==> config.mk <==
export PLATFORM = asap7
export DESIGN_NAME = ball_motion
export DESIGN_NICKNAME = d
export VERILOG_FILES = /design/src/rtl/ball_motion.sv
export SDC_FILE = /design/constraint.sdc
export NUM_CORES = 1
export LEC_CHECK = 0
export BUFFER_PORTS_ARGS = -buffer_cell BUFx2_ASAP7_75t_R
export CAP_MARGIN = 5
export CORE_UTILIZATION = 40
export CORNER = TC
export DETAILED_ROUTE_END_ITERATION = 10
export GPL_TIMING_DRIVEN = 0
export PLACE_DENSITY = 0.56
export SLEW_MARGIN = 15
export SYNTH_ARGS = -nofsm -noshare
export SYNTH_HDL_FRONTEND = slang
export SYNTH_SLANG_ARGS = --single-unit
export TNS_END_PERCENT = 30
==> constraint.sdc <==
# times in ps, capacitances in fF
create_clock -name Clock -period 600 [get_ports Clock]
set_input_delay 180 -clock Clock [delete_from_list [all_inputs] [get_ports Clock]]
set_output_delay 180 -clock Clock [all_outputs]
set_load 5 [all_outputs]
==> src/rtl/ball_motion.sv <==
// Pong ball-position engine: advances the ball once per Enable tick, bouncing off walls and paddles.
// Optional speed-up on paddle hits is enabled by defining BALL_SPEEDUP_EN.
module ball_motion #(
  parameter int H_RES       = 640,
  parameter int V_RES       = 480,
  parameter int BALL_SIZE   = 8,
  parameter int PADDLE_W    = 8,
  parameter int PADDLE_H    = 64,
  parameter int PADDLE_L_X  = 16,
  parameter int PADDLE_R_X  = 616,
  parameter int PAUSE_TICKS = 60,
  parameter int MAX_SPEED   = 4
) (
  input  logic       Clock,
  input  logic       Reset,
  input  logic       Enable,
  input  logic       Serve,
  input  logic [9:0] PaddleL,
  input  logic [9:0] PaddleR,
  output logic [9:0] BallX,
  output logic [9:0] BallY,
  output logic       PointL,
  output logic       PointR,
  output logic       Playing
);

  typedef enum logic [1:0] {
    IDLE   = 2'd0,
    MOVE   = 2'd1,
    SCORED = 2'd2
  } state_t;

  localparam int CW = (PAUSE_TICKS > 1) ? $clog2(PAUSE_TICKS) : 1;
  localparam int SW = (MAX_SPEED > 1) ? $clog2(MAX_SPEED + 1) : 1;

  localparam logic [10:0] H_RES_W  = 11'(H_RES);
  localparam logic [10:0] V_RES_W  = 11'(V_RES);
  localparam logic [10:0] BS_W     = 11'(BALL_SIZE);
  localparam logic [10:0] PH_W     = 11'(PADDLE_H);
  localparam logic [10:0] PR_X_W   = 11'(PADDLE_R_X);
  localparam logic [10:0] FACE_L_W = 11'(PADDLE_L_X + PADDLE_W);

  localparam logic [9:0] X_CTR   = 10'((H_RES - BALL_SIZE) / 2);
  localparam logic [9:0] Y_CTR   = 10'((V_RES - BALL_SIZE) / 2);
  localparam logic [9:0] X_MAX   = 10'(H_RES - BALL_SIZE);
  localparam logic [9:0] Y_MAX   = 10'(V_RES - BALL_SIZE);
  localparam logic [9:0] X_HIT_R = 10'(PADDLE_R_X - BALL_SIZE);
  localparam logic [9:0] X_HIT_L = 10'(PADDLE_L_X + PADDLE_W);
  localparam logic [CW-1:0] PAUSE_LAST = CW'(PAUSE_TICKS - 1);

  state_t        state_r, state_nxt_s;
  logic [9:0]    ball_x_r, ball_y_r, ball_x_nxt_s, ball_y_nxt_s;
  logic          dir_x_r, dir_y_r, dir_x_nxt_s, dir_y_nxt_s;  // 1 = right / down
  logic [CW-1:0] pause_r, pause_nxt_s;
  logic          point_l_r, point_r_r, point_l_nxt_s, point_r_nxt_s;
  logic          playing_r;
  logic [SW-1:0] step_s;

  logic [10:0] bx_s, by_s, s_s, pl_s, pr_s;
  logic [9:0]  s10_s;
  logic        overlap_l_s, overlap_r_s, hit_l_s, hit_r_s, miss_l_s, miss_r_s;
  logic        pause_done_s;

  assign bx_s  = {1'b0, ball_x_r};
  assign by_s  = {1'b0, ball_y_r};
  assign pl_s  = {1'b0, PaddleL};
  assign pr_s  = {1'b0, PaddleR};
  assign s_s   = 11'(step_s);
  assign s10_s = 10'(step_s);

  // Paddle overlap uses the pre-update Y; a ball already past a face never hits it.
  assign overlap_r_s = (by_s + BS_W > pr_s) && (by_s < pr_s + PH_W);
  assign overlap_l_s = (by_s + BS_W > pl_s) && (by_s < pl_s + PH_W);
  assign hit_r_s  = dir_x_r && (bx_s + BS_W <= PR_X_W) && (bx_s + BS_W + s_s >= PR_X_W) && overlap_r_s;
  assign hit_l_s  = !dir_x_r && (bx_s >= FACE_L_W) && (bx_s <= FACE_L_W + s_s) && overlap_l_s;
  assign miss_r_s = dir_x_r && !hit_r_s && (bx_s + BS_W + s_s >= H_RES_W);
  assign miss_l_s = !dir_x_r && !hit_l_s && (bx_s <= s_s);
  assign pause_done_s = (pause_r == PAUSE_LAST);

  // State register
  always_ff @(posedge Clock or negedge Reset) begin
    if (!Reset) begin
      state_r <= IDLE;
    end else begin
      state_r <= state_nxt_s;
    end
  end

  // Next-state decode
  always_comb begin
    state_nxt_s = state_r;
    case (state_r)
      IDLE: begin
        if (Serve) state_nxt_s = MOVE;
        else       state_nxt_s = IDLE;
      end
      MOVE: begin
        if (Enable && (miss_r_s || miss_l_s)) state_nxt_s = SCORED;
        else                                  state_nxt_s = MOVE;
      end
      SCORED: begin
        if (Enable && pause_done_s) state_nxt_s = IDLE;
        else                        state_nxt_s = SCORED;
      end
      default: state_nxt_s = IDLE;
    endcase
  end

  // Ball position, direction, pause count and point pulses for the next cycle
  always_comb begin
    ball_x_nxt_s  = ball_x_r;
    ball_y_nxt_s  = ball_y_r;
    dir_x_nxt_s   = dir_x_r;
    dir_y_nxt_s   = dir_y_r;
    pause_nxt_s   = pause_r;
    point_l_nxt_s = 1'b0;
    point_r_nxt_s = 1'b0;
    case (state_r)
      IDLE: begin
        ball_x_nxt_s = X_CTR;
        ball_y_nxt_s = Y_CTR;
        pause_nxt_s  = {CW{1'b0}};
      end
      MOVE: begin
        if (Enable) begin
          if (dir_y_r) begin
            if (by_s + BS_W + s_s >= V_RES_W) begin
              ball_y_nxt_s = Y_MAX;
              dir_y_nxt_s  = 1'b0;
            end else begin
              ball_y_nxt_s = ball_y_r + s10_s;
            end
          end else begin
            if (by_s <= s_s) begin
              ball_y_nxt_s = 10'd0;
              dir_y_nxt_s  = 1'b1;
            end else begin
              ball_y_nxt_s = ball_y_r - s10_s;
            end
          end
          // After a miss the serve heads toward the player who just scored.
          if (hit_r_s) begin
            ball_x_nxt_s = X_HIT_R;
            dir_x_nxt_s  = 1'b0;
          end else if (hit_l_s) begin
            ball_x_nxt_s = X_HIT_L;
            dir_x_nxt_s  = 1'b1;
          end else if (miss_r_s) begin
            ball_x_nxt_s  = X_MAX;
            dir_x_nxt_s   = 1'b0;
            point_l_nxt_s = 1'b1;
          end else if (miss_l_s) begin
            ball_x_nxt_s  = 10'd0;
            dir_x_nxt_s   = 1'b1;
            point_r_nxt_s = 1'b1;
          end else if (dir_x_r) begin
            ball_x_nxt_s = ball_x_r + s10_s;
          end else begin
            ball_x_nxt_s = ball_x_r - s10_s;
          end
        end else begin
          ball_x_nxt_s = ball_x_r;
        end
      end
      SCORED: begin
        if (Enable) begin
          if (pause_done_s) begin
            pause_nxt_s  = {CW{1'b0}};
            ball_x_nxt_s = X_CTR;
            ball_y_nxt_s = Y_CTR;
          end else begin
            pause_nxt_s = pause_r + CW'(1'b1);
          end
        end else begin
          pause_nxt_s = pause_r;
        end
      end
      default: begin
        ball_x_nxt_s = X_CTR;
        ball_y_nxt_s = Y_CTR;
        pause_nxt_s  = {CW{1'b0}};
      end
    endcase
  end

  // Datapath and output registers
  always_ff @(posedge Clock or negedge Reset) begin
    if (!Reset) begin
      ball_x_r  <= X_CTR;
      ball_y_r  <= Y_CTR;
      dir_x_r   <= 1'b1;
      dir_y_r   <= 1'b1;
      pause_r   <= {CW{1'b0}};
      point_l_r <= 1'b0;
      point_r_r <= 1'b0;
      playing_r <= 1'b0;
    end else begin
      ball_x_r  <= ball_x_nxt_s;
      ball_y_r  <= ball_y_nxt_s;
      dir_x_r   <= dir_x_nxt_s;
      dir_y_r   <= dir_y_nxt_s;
      pause_r   <= pause_nxt_s;
      point_l_r <= point_l_nxt_s;
      point_r_r <= point_r_nxt_s;
      playing_r <= (state_nxt_s == MOVE);
    end
  end

`ifdef BALL_SPEEDUP_EN
  localparam logic [SW-1:0] STEP_MAX = SW'(MAX_SPEED);
  logic [SW-1:0] step_r, step_nxt_s;

  assign step_s = step_r;

  // Step grows by one per paddle hit up to the ceiling and restarts at 1 in IDLE
  always_comb begin
    step_nxt_s = step_r;
    if (state_nxt_s == IDLE) begin
      step_nxt_s = SW'(1'b1);
    end else if ((state_r == MOVE) && Enable && (hit_r_s || hit_l_s)) begin
      if (step_r >= STEP_MAX) step_nxt_s = STEP_MAX;
      else                    step_nxt_s = step_r + SW'(1'b1);
    end else begin
      step_nxt_s = step_r;
    end
  end

  // Step register
  always_ff @(posedge Clock or negedge Reset) begin
    if (!Reset) begin
      step_r <= SW'(1'b1);
    end else begin
      step_r <= step_nxt_s;
    end
  end
`else
  assign step_s = SW'(1'b1);
`endif

  assign BallX   = ball_x_r;
  assign BallY   = ball_y_r;
  assign PointL  = point_l_r;
  assign PointR  = point_r_r;
  assign Playing = playing_r;

endmodule
### After elaboration in Yosys (flattened, before gate mapping)

Index checks and enable logic that the tools add are counted.

* flip-flop bits (word level): 33
* latch bits: 0
* RAM bits: 0
* memory bits (read-only): 0
* bits of input ports: 24
* output and inout port bits: 23
* logic and storage cells: 105
* memories: 0

* add/subtract/negate cells: 11
* $mul: 0
* div/mod/pow operators: 0
* magnitude comparators: 12
* equal/unequal tests: 7
* shift-type cells: 0
* muxes and demuxes: 41
* bitwise logic cells: 1
* reduce and logical (&&, ||, !) cells: 24

Operators with widths (count)
* 10-bit two-way mux: 14
* 10-bit case mux with 2 select lines: 2
* 10-bit by 4-bit adder with 11-bit output, second input constant: 2
* 10-bit by 7-bit adder with 11-bit output, second input constant: 2
* 11-bit by 1-bit adder with 11-bit output, second input constant: 2
* 11-bit by 10-bit greater-or-equal comparator with 1-bit output, second input constant: 2
* 11-bit by 10-bit greater-than comparator with 1-bit output: 2
* 10-bit by 11-bit < comparator with 1-bit output: 2
* 10-bit by 1-bit adder with 10-bit output, second input constant: 2
* 10-bit by 1-bit <= comparator with 1-bit output, second input constant: 2
* 10-bit by 1-bit subtractor with 10-bit output, second input constant: 2
* 1-bit two-way mux: 19
* 1-bit logical AND: 14
* 6-bit two-way mux: 2
* 6-bit case mux with 2 select lines: 1
* 11-bit by 9-bit greater-or-equal comparator with 1-bit output, second input constant: 1
* 11-bit by 10-bit <= comparator with 1-bit output, second input constant: 1
* 10-bit by 5-bit greater-or-equal comparator with 1-bit output, second input constant: 1
* 10-bit by 5-bit <= comparator with 1-bit output, second input constant: 1
* 6-bit by 1-bit adder with 6-bit output, second input constant: 1
* 6-bit equality test, second input constant: 1
* 2-bit != test, second input constant: 3
* 2-bit case mux with 3 select lines: 1
* 3-bit AND reduction: 2
* 9 further kinds: 14

### Longest topological paths before layout

Gate-level depths: netlist of the first run.

* depth after elaboration: 13
* depth in mapped cells: 12
* depth with buffers taken out: 10

### Least setup slack after synthesis of the first run

No wires, ideal clock.

* path kind: input to register
* start point: input port PaddleL[6]
* end point: register ball_x_r[3] (netlist: BallX[3])
* setup time: 24.1 ps
* arrival time: 448.3 ps
* required time: 575.9 ps
* slack: 127.5 ps
* cell stages on the path: 9
* buffers on the path: 1
* cells stage by stage: BUFx2 -> XNOR2x2 -> AND2x2 -> AO32x1 -> OR4x1 -> OA211x2 -> OR3x1 -> OA211x2 -> AOI21x1

* longest elaborated chain between the ends: 13
* elaborated cells between the ends (all ways): 14
* classes of those cells: add/sub: 1; order compare: 2; mux: 6; reduce/logical: 5

Ends and longest elaborated chain
* start: declaration: line 18 `input logic [9:0] PaddleL,`
* 10-bit by 7-bit adder with 11-bit output: line 73 `assign overlap_l_s = (by_s + BS_W > pl_s) && (by_s < pl_s + PH_W);`
* 10-bit by 11-bit < comparator with 1-bit output: line 73
* 1-bit logical AND (*): line 73
* 1-bit logical AND (*): line 75 `assign hit_l_s = !dir_x_r && (bx_s >= FACE_L_W) && (bx_s <= FACE_L_W + s_s) && overlap_l_s;`
* 1-bit logical NOT: line 77 `assign miss_l_s = !dir_x_r && !hit_l_s && (bx_s <= s_s);`
* 1-bit logical AND (2 in series): line 77
* 10-bit two-way mux: line 152 `end else if (miss_l_s) begin`
* 10-bit two-way mux: line 148 `end else if (miss_r_s) begin`
* 10-bit two-way mux (*): line 145 `end else if (hit_l_s) begin`
* 10-bit two-way mux (*): line 142 `if (hit_r_s) begin`
* 10-bit two-way mux (*): line 125 `if (Enable) begin`
* 10-bit case mux with 2 select lines (*): line 118 `case (state_r)`
* end signal: assignment: line 198 `ball_x_r <= ball_x_nxt_s;`
* end: declaration: line 52 `logic [9:0] ball_x_r, ball_y_r, ball_x_nxt_s, ball_y_nxt_s;`

Mark *: on every way between the ends. The rest lies on a longest branch, timed or not. The select of a mux whose other input is x is not followed.
A chain may end at the register's enable or synchronous reset.

### Final worst setup path of the first run

* start point: register ball_y_r[3] (netlist: BallY[3])
* end point: register ball_x_r[3] (netlist: BallX[3])

* longest elaborated chain between the ends: 13
* elaborated cells between the ends (all ways): 21
* classes of those cells: add/sub: 1; order compare: 4; mux: 6; reduce/logical: 10

Ends and longest elaborated chain
* start: declaration: line 52
* start signal: assignment: line 199 `ball_y_r <= ball_y_nxt_s;`
* 10-bit by 4-bit adder with 11-bit output: line 72, 73
* 11-bit by 10-bit greater-than comparator with 1-bit output: line 73
* 1-bit logical AND: line 73
* 1-bit logical AND: line 75
* 1-bit logical NOT: line 77
* 1-bit logical AND (2 in series): line 77
* 10-bit two-way mux: line 152
* 10-bit two-way mux: line 148
* 10-bit two-way mux: line 145
* 10-bit two-way mux (*): line 142
* 10-bit two-way mux (*): line 125
* 10-bit case mux with 2 select lines (*): line 118

Marks and branches as above.

==> results of run 1 <==
[final cells by class]
class	instances	area, sq um
fill	813	76.7
tie	32	1.40
multi-input combinational	358	40.1
timing repair buffer	41	2.99
buffer	38	3.11
tap	88	2.57
clock inverter	1	0.0729
sequential	32	12.1
inverter	44	1.92
clock buffer	7	0.787
[per-stage QoR]
step	cells	power, mW	hold WS, ps	area (sq um)	utilization (%)
after global placement	633	0.491	73.5	64.3	45.3
after CTS	641	0.542	74.4	65.1	45.9
after floorplan	504	0.434	70.1	58.7	-
after global routing	641	0.563	76.9	65.1	45.9
after detailed placement	633	0.494	74.4	64.3	45.3
final	641	0.539	73.9	65.1	45.9
[path summary, 6_finish.rpt]
path / end / slack (ps) / cells after the start
min in group asynchronous: BallX[1] / 148 / 1
max: BallX[3] / 144 / 12
max in group asynchronous: BallY[2] / 368 / 1
min reg2reg: BallX[8] / 74 / 1
min: BallX[8] / 74 / 1
max reg2reg: BallX[3] / 144 / 12
[critical path, cell delays in order (launching register included)]
cell and delay (ps):
DFFASRHQNx1 63, BUFx6f 26, OR5x1 51, BUFx6f 24, NOR2x2 16, FAx1 55, INVx1 12, OA21x2 21
AND5x1 27, OR5x1 52, OR3x1 34, OA211x2 39, AOI21x1 13
[flip-flops by register name (all words and copies together), names as in the netlist]
signal / cells
dir_x_r: 1
Playing: 1
BallY: 10
BallX: 10
PointR: 1
state_r: 1
pause_r: 6
dir_y_r: 1
PointL: 1
[routing by layer]
layer | wire length, um | up-vias
M1 | - | 1807
M2 | 561 | 2635
M3 | 660 | 188
M4 | 79 | 33
M5 | 26 | 0
M6 | 0 | 0
M7 | 0 | -
[cells in the mapped netlist, drive strengths merged, types with 17 or more instances]
library cell	instances	area share [%]
OAI21	17	3.5
OR2	19	2.9
BUF	38	5.4
AND3	22	3.4
AND2	24	3.7
DFFASRHQN	32	21
OR3	28	4.3
XNOR2	22	6.3
INV	44	3.4
NOR2	22	3.5
AO21	41	6.3
OA21	27	4.8
[power by group through the flow]
| stage | Combinational (mW) | Sequential, mW | Clock (mW) |
|---|---|---|---|
| detailed placement | 0.402 | 0.0913 | 0 |
| floorplan | 0.345 | 0.0891 | 0 |
| CTS | 0.403 | 0.0898 | 0.0486 |
| global placement | 0.400 | 0.0912 | 0 |
| global route | 0.422 | 0.0908 | 0.0508 |
| finish | 0.402 | 0.0894 | 0.0479 |
[logic make-up (layout without fill, tap and decap cells)]
logic type                 after synthesis  in the layout  share of synthesized area (%)
other                                    1             32                         0.0763
buffers and inverters                   82            131                           8.77
and+or+nand+nor                        163            163                           26.6
DFF                                     32             32                           21.2
AOI/OAI and AO/OA                      152            152                           31.3
adders and majority gates                9              9                           2.44
xor gates and xnor gates                34             34                           9.61
==> results.yml, run 1 <==
detailed_routing:
  drcViolationCount: 0
  post_drt_via_cell_ratio: 7.27
  first_iter_violations: 137
  wl_per_cell_um: 2.07
  vias: 4663
  drt-total-wl_um: 1330
  ant_nets: 0
  drt-pass1-iter-count: 3
outcome:
  outcome: "complete, no violations"
pwr:
  power_report.internal_total_mw: 0.286
  power_density_mw_per_mm2: 8280
  power.share.sequential_pct: 16.6
  switching_power_mw: 0.254
  vdd_drop_max_uv: 1970
  p_leak_nw: 51.8
  pwr-share-clk_pct: 8.9
  sw_frac_of_total_pct: 47.0
  share_comb_of_total_power_pct: 74.6
job:
  drv_cap: 0
sta:
  clock-skew-final_ps: 3.58
  tns_ps: 0
  slew_violations: 0
  worstMarginPinSlew_ps: 176
  grt_setup_unrepaired: "false"
  post-route-period-util_pct: 76.0
  timing.max_slew.rel_slack_pct: 45.0
  layout_min_cycle_time_ps: 456
  fmax_mhz: 2190
  timing_hold_violations_final: 0
  smallest_setup_slack_after_layout_ps: 144
  setup_viol: 0
clock_network:
  path_clk_slew_ps: 23
  cts_made_buffers: 5
  post_cts_resize_count: 0
  ctsLongestPathBuffers: 2
  tritoncts_clock_tree: "built"
  postCtsHoldBufs: 0
  insertion_delay_ps: 56
  ctsHtreeMaxLevel: 2
  clock-root-buffer: "BUFx4"
  postCtsSetupRepairBufs: 0
  cts.sinks: 32
synthesis:
  synth_flop_cell: "DFFASRHQNx1"
  yosys_warnings: 1
  async_reset_ff_share_pct: 100
  synth-seq-cells: 32
  synth_cell_types: 43
  synthesis.instances: 473
  avgSynthCellArea_sq_um: 0.121
  synth.cell_area_sq_um: 57.3
  synth_sequential_area_ratio_pct: 21.2
place:
  numPortBuffers: 41
  pre_cts_slack_ps: 97.8
  place_congestion: 0.542
  post-dp-hpwl_um: 1050
floorplan:
  io_pins: 47
  placementRows: 44
  die_w_um: 14.0
  start_util_pct: 40.4
  core-area_sq_um: 142
  fp.dieArea_sq_um: 195
  dieHeight_um: 14.0
worst_setup_path:
  worst-path-max-fanout: 10
  timing.critical_path.required_ps: 637
  crit-reg2reg-launch: "BallY[3]"
  crit_path_start_kind: "flop"
  critPathCaptureType: "flop"
  setup.worst_path.start: "BallY[3]"
  cp.arrival_ps: 493
  timing.setup.critical_path_class: "reg2reg"
finish:
  commonest_non_fill_non_tap_cell_in_the_layout: "BUFx2"
  most-common-layout-cells: "BUFx2, INVx1, AO21x1"
  antenna_cells_inserted: 0
  area_delta_synth_final_pct: 13.6
  design.final.nets: 579
  final_layout_size_suffix_gt1_share_pct: 40.7
global_route:
  largest_net_degree_at_the_start_of_global_routing: 33
  globalRoutem2Util_pct: 20.2
  grt_use_m3_pct: 16.7
  grt-ovfl-total: 0
  grt.busiest_layer: "M2"
  grt.total_usage_pct: 8.32
  wire_length_of_the_first_global_routing_pass_um: 2110
  grt_use_m4_pct: 1.61
  number_of_global_route_vias_before_repair: 4243
hold_path:
  min_path_type: "reg2reg"
  holdCritStartpoint: "BallX[8]"
Note: power is estimated with default switching activity, not from simulation.
==> run 2, diff against run 1 <==
Settings changed: ABC_AREA from default to 1, PLACE_DENSITY 0.56 to 0.58.
Clock period 600 ps to 415 ps, I/O delays scaled along.
==> run 2 against run 1 <==
Die area grew 11%. Core utilization up 0.84 points. Hold slack worse by 10 ps. Synthesized cell count grew 16%. Maximum frequency is 16% higher. Global-route usage hardly changed. Wire length up 5.9%. Critical path depth up 2. Register-to-register slack worse by 120 ps. Flip-flop and latch count did not move. Critical endpoint is now BallX[7]. Largest power group unchanged.
==> results.yml, run 2 <==
sta:
  smallest_setup_slack_after_layout_ps: 21.9
  worstMarginPinSlew_ps: 171
  timing.max_slew.rel_slack_pct: 46.4
  fmax_mhz: 2540
  clock-skew-final_ps: 3.34
  grt_setup_unrepaired: "false"
  layout_min_cycle_time_ps: 393
  slew_violations: 0
  timing_hold_violations_final: 0
  setup_viol: 0
  post-route-period-util_pct: 94.7
  tns_ps: 0
global_route:
  number_of_global_route_vias_before_repair: 4679
  largest_net_degree_at_the_start_of_global_routing: 33
  grt.total_usage_pct: 8.30
  grt-ovfl-total: 0
  wire_length_of_the_first_global_routing_pass_um: 2300
pwr:
  share_comb_of_total_power_pct: 75.7
  finalPower_mw: 0.714
  power_density_mw_per_mm2: 9720
  pwr-share-clk_pct: 9.6
  sw_frac_of_total_pct: 51.1
  power_report.internal_total_mw: 0.349
  p_leak_nw: 61.1
  power.share.sequential_pct: 14.7
  vdd_drop_max_uv: 2590
  switching_power_mw: 0.365
synthesis:
  yosys_warnings: 1
  async_reset_ff_share_pct: 100
  avgSynthCellArea_sq_um: 0.117
  synth_sequential_area_ratio_pct: 18.8
  synth_area_leader_cell: "DFFASRHQNx1"
  netlist_top_cells_count: "INVx1, NOR2x1, AOI21x1, NAND2x1, DFFASRHQNx1"
  synthesis.instances: 549
  synth_top_area_share_pct: 18.8
  synth.cell_area_sq_um: 64.5
  synth.top_cells.by_area: "DFFASRHQNx1, NOR2x1, AOI21x1, XOR2x2, OAI21x1"
  synth_flop_cell: "DFFASRHQNx1"
  synth_cell_types: 43
  synth-seq-cells: 32
  yosysMostFrequentCell: "INVx1"
job:
  drv_cap: 0
place:
  dp_cells: 715
  pre_cts_slack_ps: -28.1
  numPortBuffers: 43
  place_congestion: 0.604
  post-dp-hpwl_um: 1160
finish:
  commonest_non_fill_non_tap_cell_in_the_layout: "INVx1"
  final_layout_size_suffix_gt1_share_pct: 33.9
  area_delta_synth_final_pct: 13.9
  most-common-layout-cells: "INVx1, NOR2x1, BUFx2"
  instances_no_fill: 733
  design.final.nets: 667
  antenna_cells_inserted: 0
clock_network:
  insertion_delay_ps: 56
  cts.sinks: 32
  cts_made_buffers: 5
  ctsHtreeMaxLevel: 2
  clock-root-buffer: "BUFx4"
  path_clk_slew_ps: 22
  tritoncts_clock_tree: "built"
  ctsLongestPathBuffers: 2
  postCtsHoldBufs: 0
floorplan:
  die_w_um: 14.7
  placementRows: 46
  core-area_sq_um: 157
  fp.dieArea_sq_um: 216
  start_util_pct: 41.1
  io_pins: 47
  dieHeight_um: 14.7
detailed_routing:
  wl_per_cell_um: 1.92
  vias: 4913
  drt-pass1-iter-count: 4
  post_drt_via_cell_ratio: 6.70
  drt-total-wl_um: 1410
  first_iter_violations: 131
  ant_nets: 0
  drcViolationCount: 0
worst_setup_path:
  crit_path_top_delay_cell: "DFFASRHQNx1"
  cp.arrival_ps: 430
  crit_family: "simple AND/OR/NAND/NOR gates"
  crit_path_start_kind: "flop"
  count_of_cell_instances_traversed_by_the_critical_path: 14
  cp_cell_instances: "NOR2x2, NAND2x2, NOR2x2, FAx1, BUFx3, AOI21x1, NAND2x1, NOR2x1, NAND2x1, OAI21x1, NAND3x1, NAND3x1, BUFx3, OAI22x1"
  rrSetupSlack_ps: 22
  worstSetupEndpoint: "BallX[7]"
  timing.critical_path.required_ps: 452
  worst-r2r-cell-count: 14
  critPathMaxStageDelay_ps: 79
  critPathCaptureType: "flop"
  worst-path-max-fanout: 5
  reg2reg_to: "BallX[7]"
  setup.worst_path.start: "BallY[4]"
  crit-reg2reg-launch: "BallY[4]"
  path_buf_inv: 2
  timing.setup.critical_path_class: "reg2reg"
hold_path:
  min_path_type: "reg2reg"
outcome:
  outcome: "complete, no violations"
==> run 2: changes by cell type in the layout (fill, tap and decap cells not counted), moves of 14 or more <==
cell,previous run,this run
BUFx3,5,21
OR2x2,19,5
AOI21x1,9,45
INVx1,44,73
NOR2x1,21,64
OR3x1,28,9
XOR2x2,12,27
AO21x1,39,23
OAI21x1,17,31
NAND2x1,15,40
BUFx2,71,53
==> run 2: cells by family after synthesis <==
family | count (synthesis) | synth area share (%)
and+or+nand+nor | 206 | 32.8
AOI/OAI and AO/OA | 154 | 27.4
buffers and inverters | 115 | 10.6
xor gates and xnor gates | 36 | 8.98
DFF | 32 | 18.8
adders and majority gates | 5 | 1.36
other | 1 | 0.0679
==> run 2: area by class of cell <==
class | instances | area [sq um]
well taps | 92 | 2.68
repair buffers | 53 | 4.01
fillers | 909 | 83.5
tie cells | 32 | 1.40
plain buffers | 29 | 2.87
inverters | 86 | 4.01
flip-flops and latches | 32 | 12.1
clock buffers | 7 | 0.787
clock inverters | 1 | 0.0729
multi-input cells | 401 | 45.4
==> run 2: worst register-to-register path, stage delays in order, from the launching register on <==
cell         delay, ps
DFFASRHQNx1         79
NOR2x2              26
NAND2x2             24
NOR2x2              22
FAx1                40
BUFx3               26
AOI21x1             10
NAND2x1             17
NOR2x1              13
NAND2x1             19
OAI21x1             19
NAND3x1             24
NAND3x1             16
BUFx3               26
OAI22x1             14
==> run 2: worst min-delay path by stage <==
stage / start / end / slack (ps) / cells after the start
after floorplan: pause_r[0] / pause_r[0] / 61 / 1
after global placement: pause_r[0] / pause_r[0] / 63 / 1
after detailed placement: pause_r[0] / pause_r[0] / 64 / 1
after CTS: pause_r[0] / pause_r[0] / 64 / 1
after global routing: pause_r[0] / pause_r[0] / 65 / 1
final: pause_r[4] / pause_r[4] / 64 / 1
==> run 2: timing repair <==
action / in CTS / in global routing
setup endpoints to repair: 6 / 6
gates resized for setup: 0 / 1
pin swaps: 3 / 4
hold endpoints to repair: 0 / 0
setup buffers: 5 / 5
==> run 2: metrics by stage <==
stage | instance area [sq um] | util, % | hold slack, ps
2_1_floorplan | 65.8 | - | 60.7
3_3_place_gp | 71.6 | 45.7 | 62.9
3_5_place_dp | 71.6 | 45.7 | 64.1
4_1_cts | 72.9 | 46.5 | 63.7
5_1_grt | 73.4 | 46.8 | 65.2
6_report | 73.4 | 46.8 | 63.5
==> run 2: per-layer routing <==
metal | track usage, % | share of wire, % | vias up | routed length (um)
M1 | - | - | 1936 | -
M2 | 18.5 | 40 | 2773 | 559
M3 | 17.9 | 52 | 184 | 736
M4 | 2.03 | 6.2 | 20 | 87
M5 | 1.44 | 1.7 | 0 | 24
M6 | 0 | 0 | 0 | 0
M7 | 0 | 0 | - | 0
==> run 2: power by group through the flow <==
stage                     Combinational, mW  Clock (mW)  Sequential, mW
after global routing                  0.565      0.0733           0.106
final                                 0.540      0.0685           0.105
after detailed placement              0.528           0           0.109
after CTS                             0.533      0.0696           0.105
after floorplan                       0.460           0           0.107
after global placement                0.524           0           0.109
